<file path="config.mk">
export PLATFORM = asap7
export DESIGN_NAME = niceplay_burst_gen
export DESIGN_NICKNAME = d
export VERILOG_FILES = /design/src/rtl/niceplay_burst_gen_pkg.sv /design/src/rtl/niceplay_burst_gen_onehot_enc3.sv /design/src/rtl/niceplay_burst_gen.sv
export SDC_FILE = /design/constraint.sdc
export NUM_CORES = 1
export LEC_CHECK = 0
export ABC_AREA = 1
export BUFFER_PORTS_ARGS = -buffer_cell BUFx2_ASAP7_75t_R
export CORE_MARGIN = 1.2
export CORE_UTILIZATION = 53
export CORNER = TC
export DETAILED_ROUTE_END_ITERATION = 8
export PLACE_DENSITY = 0.79
export RECOVER_POWER = 100
export SYNTH_ARGS = -nofsm -noshare
export SYNTH_HDL_FRONTEND = slang
export SYNTH_SLANG_ARGS = --single-unit
export TNS_END_PERCENT = 10
</file>
<file path="constraint.sdc">
# times in ps, capacitances in fF
create_clock -name clk -period 230 [get_ports clk]
set_input_delay 0 -clock clk [delete_from_list [all_inputs] [get_ports clk]]
set_output_delay 0 -clock clk [all_outputs]
set_load 1 [all_outputs]
</file>
<file path="src/rtl/niceplay_burst_gen_pkg.sv">
// Shared definitions for the niceplay burst transmitter.
// Contents:
//   state_e  - burst FSM state encoding (IDLE, PULSE, GAP, DONE)
//   CODE_W   - width of the transmitted code
//   COUNT_W  - width of the pulse count / one-hot word (2^CODE_W)
//   GAP_W    - width of the inter-pulse gap counter
package niceplay_burst_gen_pkg;

    localparam int unsigned CODE_W  = 3;
    localparam int unsigned COUNT_W = 1 << CODE_W;
    localparam int unsigned GAP_W   = 4;

    typedef enum logic [1:0] {
        ST_IDLE  = 2'd0,
        ST_PULSE = 2'd1,
        ST_GAP   = 2'd2,
        ST_DONE  = 2'd3
    } state_e;

endpackage

</file>
<file path="src/rtl/niceplay_burst_gen_onehot_enc3.sv">
// 3-bit code to 8-bit one-hot encoder; the inverse of the receiver's decoder.
// Ports:
//   code_i   [CODE_W-1:0]   code to encode
//   onehot_o [COUNT_W-1:0]  1 << code_i
module onehot_enc3
    import niceplay_burst_gen_pkg::*;
(
    input  logic [CODE_W-1:0]  code_i,
    output logic [COUNT_W-1:0] onehot_o
);

    assign onehot_o = COUNT_W'(1) << code_i;

endmodule

</file>
<file path="src/rtl/niceplay_burst_gen.sv">
// Transmitter for the niceplay/contents pulse-count link. A code accepted on
// the valid/ready handshake produces exactly 2^code single-cycle niceplay
// pulses, optionally separated by GAP idle cycles, followed by a one-cycle
// done pulse.
// Parameters:
//   GAP         idle cycles between consecutive pulses (0..15)
// Ports:
//   clk         clock, rising edge
//   rst         asynchronous active-high reset
//   code_valid  requester presents a code
//   code_ready  block can accept a code (IDLE only)
//   code        code to transmit, sampled on handshake
//   niceplay    registered pulse output to the receiver
//   onehot      1 << latched code, held until the next accept
//   busy        high from the cycle after accept through DONE
//   done        single-cycle pulse after the last niceplay pulse
//
// state    | meaning
// ---------+----------------------------------------------
// ST_IDLE  | waiting for a code, code_ready high
// ST_PULSE | niceplay high this cycle, remaining decrements
// ST_GAP   | idle spacing between pulses
// ST_DONE  | done pulse, then back to idle
module niceplay_burst_gen
    import niceplay_burst_gen_pkg::*;
#(
    parameter int unsigned GAP = 0
) (
    input  logic               clk,
    input  logic               rst,
    input  logic               code_valid,
    output logic               code_ready,
    input  logic [CODE_W-1:0]  code,
    output logic               niceplay,
    output logic [COUNT_W-1:0] onehot,
    output logic               busy,
    output logic               done
);

    // Gap counter reloads with GAP-1 so that GAP cycles are spent in ST_GAP.
    localparam logic [GAP_W-1:0] GAP_RELOAD = (GAP == 0) ? '0 : GAP_W'(GAP - 1);

    state_e             state_q, state_d;
    logic [COUNT_W-1:0] remaining_q, remaining_d;
    logic [GAP_W-1:0]   gap_cnt_q, gap_cnt_d;
    logic [COUNT_W-1:0] onehot_q, onehot_d;
    logic               niceplay_q;
    logic               busy_q;
    logic               done_q;
    logic               code_ready_q;
    logic [COUNT_W-1:0] enc_word;
    logic               accept;

    onehot_enc3 u_enc (
        .code_i   (code),
        .onehot_o (enc_word)
    );

    // code_ready_q is high exactly in ST_IDLE, so the handshake needs no
    // separate state qualifier.
    assign accept = code_valid && code_ready_q;

    always_comb begin
        state_d     = state_q;
        remaining_d = remaining_q;
        gap_cnt_d   = gap_cnt_q;
        onehot_d    = onehot_q;
        case (state_q)
            ST_IDLE: begin
                if (accept) begin
                    onehot_d    = enc_word;
                    remaining_d = enc_word;
                    state_d     = ST_PULSE;
                end
            end
            ST_PULSE: begin
                remaining_d = remaining_q - COUNT_W'(1);
                if (remaining_d == '0) begin
                    state_d = ST_DONE;
                end else if (GAP == 0) begin
                    state_d = ST_PULSE;
                end else begin
                    gap_cnt_d = GAP_RELOAD;
                    state_d   = ST_GAP;
                end
            end
            ST_GAP: begin
                if (gap_cnt_q == '0) begin
                    state_d = ST_PULSE;
                end else begin
                    gap_cnt_d = gap_cnt_q - GAP_W'(1);
                end
            end
            ST_DONE: begin
                state_d = ST_IDLE;
            end
            default: begin
                state_d = ST_IDLE;
            end
        endcase
    end

    // Outputs are registered from the next state so they line up with the
    // state they describe without any input-to-output combinational path.
    always_ff @(posedge clk or posedge rst) begin
        if (rst) begin
            state_q      <= ST_IDLE;
            remaining_q  <= '0;
            gap_cnt_q    <= '0;
            onehot_q     <= '0;
            niceplay_q   <= 1'b0;
            busy_q       <= 1'b0;
            done_q       <= 1'b0;
            code_ready_q <= 1'b1;
        end else begin
            state_q      <= state_d;
            remaining_q  <= remaining_d;
            gap_cnt_q    <= gap_cnt_d;
            onehot_q     <= onehot_d;
            niceplay_q   <= (state_d == ST_PULSE);
            busy_q       <= (state_d != ST_IDLE);
            done_q       <= (state_d == ST_DONE);
            code_ready_q <= (state_d == ST_IDLE);
        end
    end

    assign code_ready = code_ready_q;
    assign niceplay   = niceplay_q;
    assign onehot     = onehot_q;
    assign busy       = busy_q;
    assign done       = done_q;

endmodule

</file>
==> qor.yml, run 1 <==
netlist_area_um2: 23.0
fmax_ghz: 4.13
grt_pass1_wl_um: 717
cts_inserted_buffers: 3
final_cell_mix: "INVx1 (31), BUFx3 (30), BUFx2 (29)"
fp.dieH_um: 8.98
hold_ws_ps: 8.34
layout_min_cycle_time_ps: 242
p_per_area_nw_per_um2: 4970
critPathArrivalTime_ps: 277
timing.final.crit_share_pct: 105
crit_chain: "NAND2x1 > NOR2x1 > NAND2x1 > AOI21x1 > NAND2x2 > OAI21x1 > NOR2x1"
yosysTopAreaCell: "DFFASRHQNx1"
place_congestion: 0.510
slew_viol_final: 0
yosys_warnings: 1
critPathLaunchType: "flop"
ys_seq_area_share_pct: 42.9
start_util_pct: 56.6
dpl_worst_slack_ps: -21.5
viasPerCell: 5.41
wl_um: 415
fin_ws_ps: -12.3
end_kind: "flop"
final_nets: 266
grt_usage_pct: 6.91
vias: 1649
num_rows: 23
yosysUniqueCellTypes: 24
clockBufferDepth: 2
h-tree-depth: 1
clkLatencyLatePin_ps: 51
grt_max_degree: 17
num_antenna_cells: 0
ant_nets: 0
dp_hpwl_um: 345
routed-wl-m4_um: 35
violations: "setup timing"
clkSinkCount: 26
ys_ff_latch: 26
maxCapViolCount: 0
crit_type: "reg2reg"
holdCritPathClass: "in2reg"
setup_viol: 7
drive_gt1_share_pct: 34.0
cpPeakStageDelay_ps: 87
max-slew-margin-rel_pct: 74.6
required_ps: 264
synth.top_cell.area_share_pct: 42.9
dr.first_iter.drc_count: 32
power_uw: 151
rsz0062_at_grt: "true"
final_core_util_pct: 75.0
r2r_slack_ps: -12
port_buffers: 17
outcome: "finished, violations left"
wl_m3_um: 221
hold_viol: 0
syn_area_per_cell_um2: 0.131
fin_skew_ps: 6.09
crit_slowest_cell: "DFFASRHQNx1"
grt_overflow: 0
area_delta_synth_final_pct: 32.5
wl_m2_um: 151
finalInstanceArea_um2: 30.4
first_pass_iters: 3
core_area_um2: 40.6
path_buf_inv: 0
cts_root_buf: "BUFx2"
drc: 0
p_leak_nw: 29.0
worst_slew_pin_slew_ps: 81.3
final_common_cell: "INVx1"
syn_inst: 175
ir_worst_vdd_v: 0.00269
cts_tree: "built"
critical_path.top_delay_family: "simple AND/OR/NAND/NOR gates"
clk_pin_slew_ps: 42
routedWlPerCell_um: 1.36
dpl_cell_area_um2: 29.2
synth_area_leaders: "DFFASRHQNx1 (43%), NOR2x1 (10%), INVx1 (6.5%)"
grt_pass1_vias: 1672
dieArea_um2: 80.7
io-pin-count: 18
dieWidth_um: 8.98
crit_fanout: 4
## synthesized netlist by cell type
master	count
OA22x2	1
NOR2x2	2
NAND3x1	4
OA21x2	5
AND3x1	2
XOR2x2	1
OAI21x1	9
AND2x2	5
DFFASRHQNx1	26
OAI22x1	1
AO21x1	11
OR3x1	12
NAND2x1	14
TIEHIx1	1
INVx3	1
INVx1	34
NOR3x1	2
NOR2x1	27
NAND2x2	4
BUFx3	2
AOI21x1	8
AO22x1	1
BUFx6f	1
BUFx2	1
## report_power, final
group          switching [mW]  internal (mW)
Combinational         0.00941        0.00435
Clock                  0.0399         0.0155
Sequential                  0         0.0822
## final timing paths
path,cells past startpoint,end,startpoint
max,7,code_ready,remaining_q[3]
min,5,remaining_q[1],code[1]
max reg2reg,7,code_ready,remaining_q[3]
min reg2reg,1,gap_cnt_q[3],gap_cnt_q[3]
max in group asynchronous,7,remaining_q[4],rst
min in group asynchronous,6,code_ready,rst
## routing by layer
metal / share of wire (%) / GRT usage [%]
M4: 8.4 / 1.93
M7: 0 / 0
M3: 53 / 15.3
M2: 36 / 14.6
M5: 1.7 / 1.41
M6: 0 / 0
## registers in the layout (all words and copies together) (netlist names)
name / flops
onehot: 8
remaining_q: 8
gap_cnt_q: 4
state_q: 2
busy: 1
code_ready: 1
done: 1
niceplay: 1
## metrics by stage
stage | TNS, ps | cells
after global routing | -174 | 305
after detailed placement | -77.1 | 291
final | -55.0 | 305
after CTS | -71.6 | 305
after global placement | -38.2 | 291
after floorplan | -140 | 200
## layout make-up
type / instances / area, um^2
sequential: 26 / 9.86
multi-input combinational: 109 / 11.3
fill: 191 / 10.1
clock buffer: 3 / 0.219
tap: 46 / 1.34
timing repair buffer: 59 / 4.96
inverter: 35 / 1.60
tie: 26 / 1.14
clock inverter: 1 / 0.0729
## what timing repair did
item,in CTS,in global routing
pin swaps,10,5
setup endpoints to repair,11,21
setup buffers,2,0
resized for setup,4,3
hold buffers,8,0
hold endpoints to repair,20,0
## kinds of logic (layout without fill, tap and decap cells)
| kind of cell | after synthesis | count (layout) | synth area share, % |
|---|---|---|---|
| buffers and inverters | 39 | 98 | 8.50 |
| AND/OR/NAND/NOR | 72 | 72 | 30.8 |
| flip-flops | 26 | 26 | 42.9 |
| other | 1 | 26 | 0.190 |
| AO/OA/AOI/OAI | 36 | 36 | 16.9 |
| XOR/XNOR | 1 | 1 | 0.698 |
## worst register-to-register path: stages, from the launching register on
cell         delay (ps)
DFFASRHQNx1          87
NAND2x1              34
NOR2x1               22
NAND2x1              19
AOI21x1              18
NAND2x2              16
OAI21x1              18
NOR2x1               14
Power figures use the tool's default switching activity.
==> run 2: changes to the inputs <==
--- a/config.mk
+++ b/config.mk
@@ -8,10 +8,10 @@
 export ABC_AREA = 1
 export BUFFER_PORTS_ARGS = -buffer_cell BUFx2_ASAP7_75t_R
 export CORE_MARGIN = 1.2
-export CORE_UTILIZATION = 53
+export CORE_UTILIZATION = 63
 export CORNER = TC
 export DETAILED_ROUTE_END_ITERATION = 8
-export PLACE_DENSITY = 0.79
+export PLACE_DENSITY = 0.88
 export RECOVER_POWER = 100
 export SYNTH_ARGS = -nofsm -noshare
 export SYNTH_HDL_FRONTEND = slang
==> constraint.sdc (replaced) <==
# times in ps, capacitances in fF
create_clock -name clk -period 290 [get_ports clk]
set_input_delay 0 -clock clk [delete_from_list [all_inputs] [get_ports clk]]
set_output_delay 0 -clock clk [all_outputs]
set_load 1 [all_outputs]
==> qor.yml, run 2 (synthesis gave the netlist of run 1 again) <==
busiest_layer: "M3"
r2r_slack_ps: 13  # +25 ps
wl_um: 413  # -0.48%
clkLatencyLatePin_ps: 51  # about the same
cpPeakStageDelay_ps: 86  # about the same
area_delta_synth_final_pct: 19.9
dr.first_iter.drc_count: 21  # -34%
holdCritPathClass: "in2async"
crit_fanout: 8  # +4
final_nets: 239  # -10%
required_ps: 323  # +59 ps
p_per_area_nw_per_um2: 4360  # -12%
critical_path.top_delay_family: "simple AND/OR/NAND/NOR gates"
crit_type: "reg2reg"
finalInstanceArea_um2: 27.5  # -9.5%
clk_pin_slew_ps: 46  # +4 ps
dieWidth_um: 8.44  # -6.1%
vias: 1605  # -2.7%
ant_nets: 0  # unchanged
grt_util_m3_pct: 17.7  # +2.4 points
m2_usage_pct: 16.4  # +1.9 points
setup_viol: 0  # -7
drc: 0  # unchanged
crit_chain: "INVx1 > NOR2x2 > NAND2x2 > NOR2x1 > OAI21x1 > OAI21x1 > NOR2x1"
clkSinkCount: 26  # unchanged
reg2reg_to: "code_ready"
final_common_cell: "INVx1"
worst_slew_pin_slew_ps: 114  # +33.0 ps
grt_overflow: 0  # unchanged
rsz0062_at_grt: "false"
critPathLaunchType: "flop"
routedWlPerCell_um: 1.51  # +11%
layout_min_cycle_time_ps: 277  # +34.6 ps
path_buf_inv: 1  # +1
num_antenna_cells: 0  # unchanged
place_congestion: 0.490  # -4.0%
p_leak_nw: 22.5  # -23%
fmax_ghz: 3.61  # -12%
reg2reg_depth: 7  # unchanged
cts_inserted_buffers: 3  # unchanged
dp_hpwl_um: 335  # -2.9%
grt_pass1_vias: 1573  # -5.9%
first_pass_iters: 3  # unchanged
slew_viol_final: 0  # unchanged
cts_root_buf: "BUFx2"
crit_slowest_cell: "DFFASRHQNx1"
crit-reg2reg-launch: "remaining_q[2]"
use_m4_pct: 1.85  # -0.081 points
end_kind: "flop"
num_rows: 21  # -8.7%
ir_worst_vdd_v: 0.00182  # -32%
finalSetupTns_ps: 0  # +55.0 ps
start_util_pct: 67.6  # +11 points
maxCapViolCount: 0  # unchanged
clockBufferDepth: 2  # unchanged
fin_skew_ps: 6.29  # +0.200 ps
critPathArrivalTime_ps: 310  # +34 ps
timing.final.crit_share_pct: 95.5  # -9.9 points
io-pin-count: 18  # unchanged
outcome: "completed"
hold_ws_ps: 1.43  # -6.91 ps
core_area_um2: 34.0  # -16%
viasPerCell: 5.86  # +8.3%
max-slew-margin-rel_pct: 64.3  # -10 points
drive_gt1_share_pct: 23.3  # -11 points
fp.dieH_um: 8.44  # -6.1%
final_cell_mix: "INVx1 (34), BUFx2 (30), NOR2x1 (28)"
h-tree-depth: 1  # unchanged
grt_pass1_wl_um: 701  # -2.2%
dpl_cell_area_um2: 26.7  # -8.6%
grt_usage_pct: 7.73  # +0.82 points
port_buffers: 17  # unchanged
dieArea_um2: 71.2  # -12%
hold_viol: 0  # unchanged
grt_max_degree: 16  # -1
cts_tree: "built"
run 2: tightest hold or removal path, cell delays in order:
cell and delay, ps:
BUFx2 15, BUFx2 18, BUFx2 18, INVx1 45
run 2: per-layer routing:
layer / wire [um] / share of wire, % / vias to the layer above
M1: - / - / 631
M2: 143 / 35 / 871
M3: 227 / 55 / 95
M4: 36 / 8.7 / 8
M5: 6 / 1.5 / 0
M6: 0 / 0 / 0
M7: 0 / 0 / -
run 2: worst max path at each step:
stage                              start          to  slack (ps)  depth (start not counted)
final                     remaining_q[2]  code_ready          13                          7
after global routing      remaining_q[2]  code_ready           5                          7
after global placement    remaining_q[3]    niceplay          18                          7
after CTS                 remaining_q[3]  code_ready           5                          7
after detailed placement  remaining_q[3]  code_ready           8                          7
after floorplan           remaining_q[0]  code_ready          26                          7
run 2: layout make-up:
class / count / area (um^2)
Clock inverter: 1 / 0.0729
Tie cell: 26 / 1.14
Multi-Input combinational cell: 109 / 11.1
Tap cell: 42 / 1.22
Sequential cell: 26 / 9.86
Inverter: 35 / 1.56
Clock buffer: 3 / 0.219
Fill cell: 154 / 6.44
Timing Repair Buffer: 32 / 2.41
run 2: report_power, final:
group	switching, mW	internal (mW)
Combinational	0.00738	0.00319
Sequential	0	0.0652
Clock	0.0321	0.0123
Total	0.0395	0.0807
run 2: metrics by stage:
| step | setup slack [ps] | instances | total power, mW | util [%] |
|---|---|---|---|---|
| after floorplan | 26.5 | 200 | 0.0742 | - |
| after global placement | 18.4 | 261 | 0.0766 | 78.5 |
| after detailed placement | 8.46 | 261 | 0.0768 | 78.5 |
| after CTS | 5.48 | 272 | 0.120 | 80.8 |
| after global routing | 4.96 | 274 | 0.123 | 81.0 |
| final | 13.1 | 274 | 0.120 | 81.0 |
run 2: what timing repair did:
action	4_1_cts	5_1_grt
setup endpoints to repair	0	2
endpoints found under the hold margin	21	0
setup buffers	0	2
hold buffers	7	0
gates resized for setup	0	0
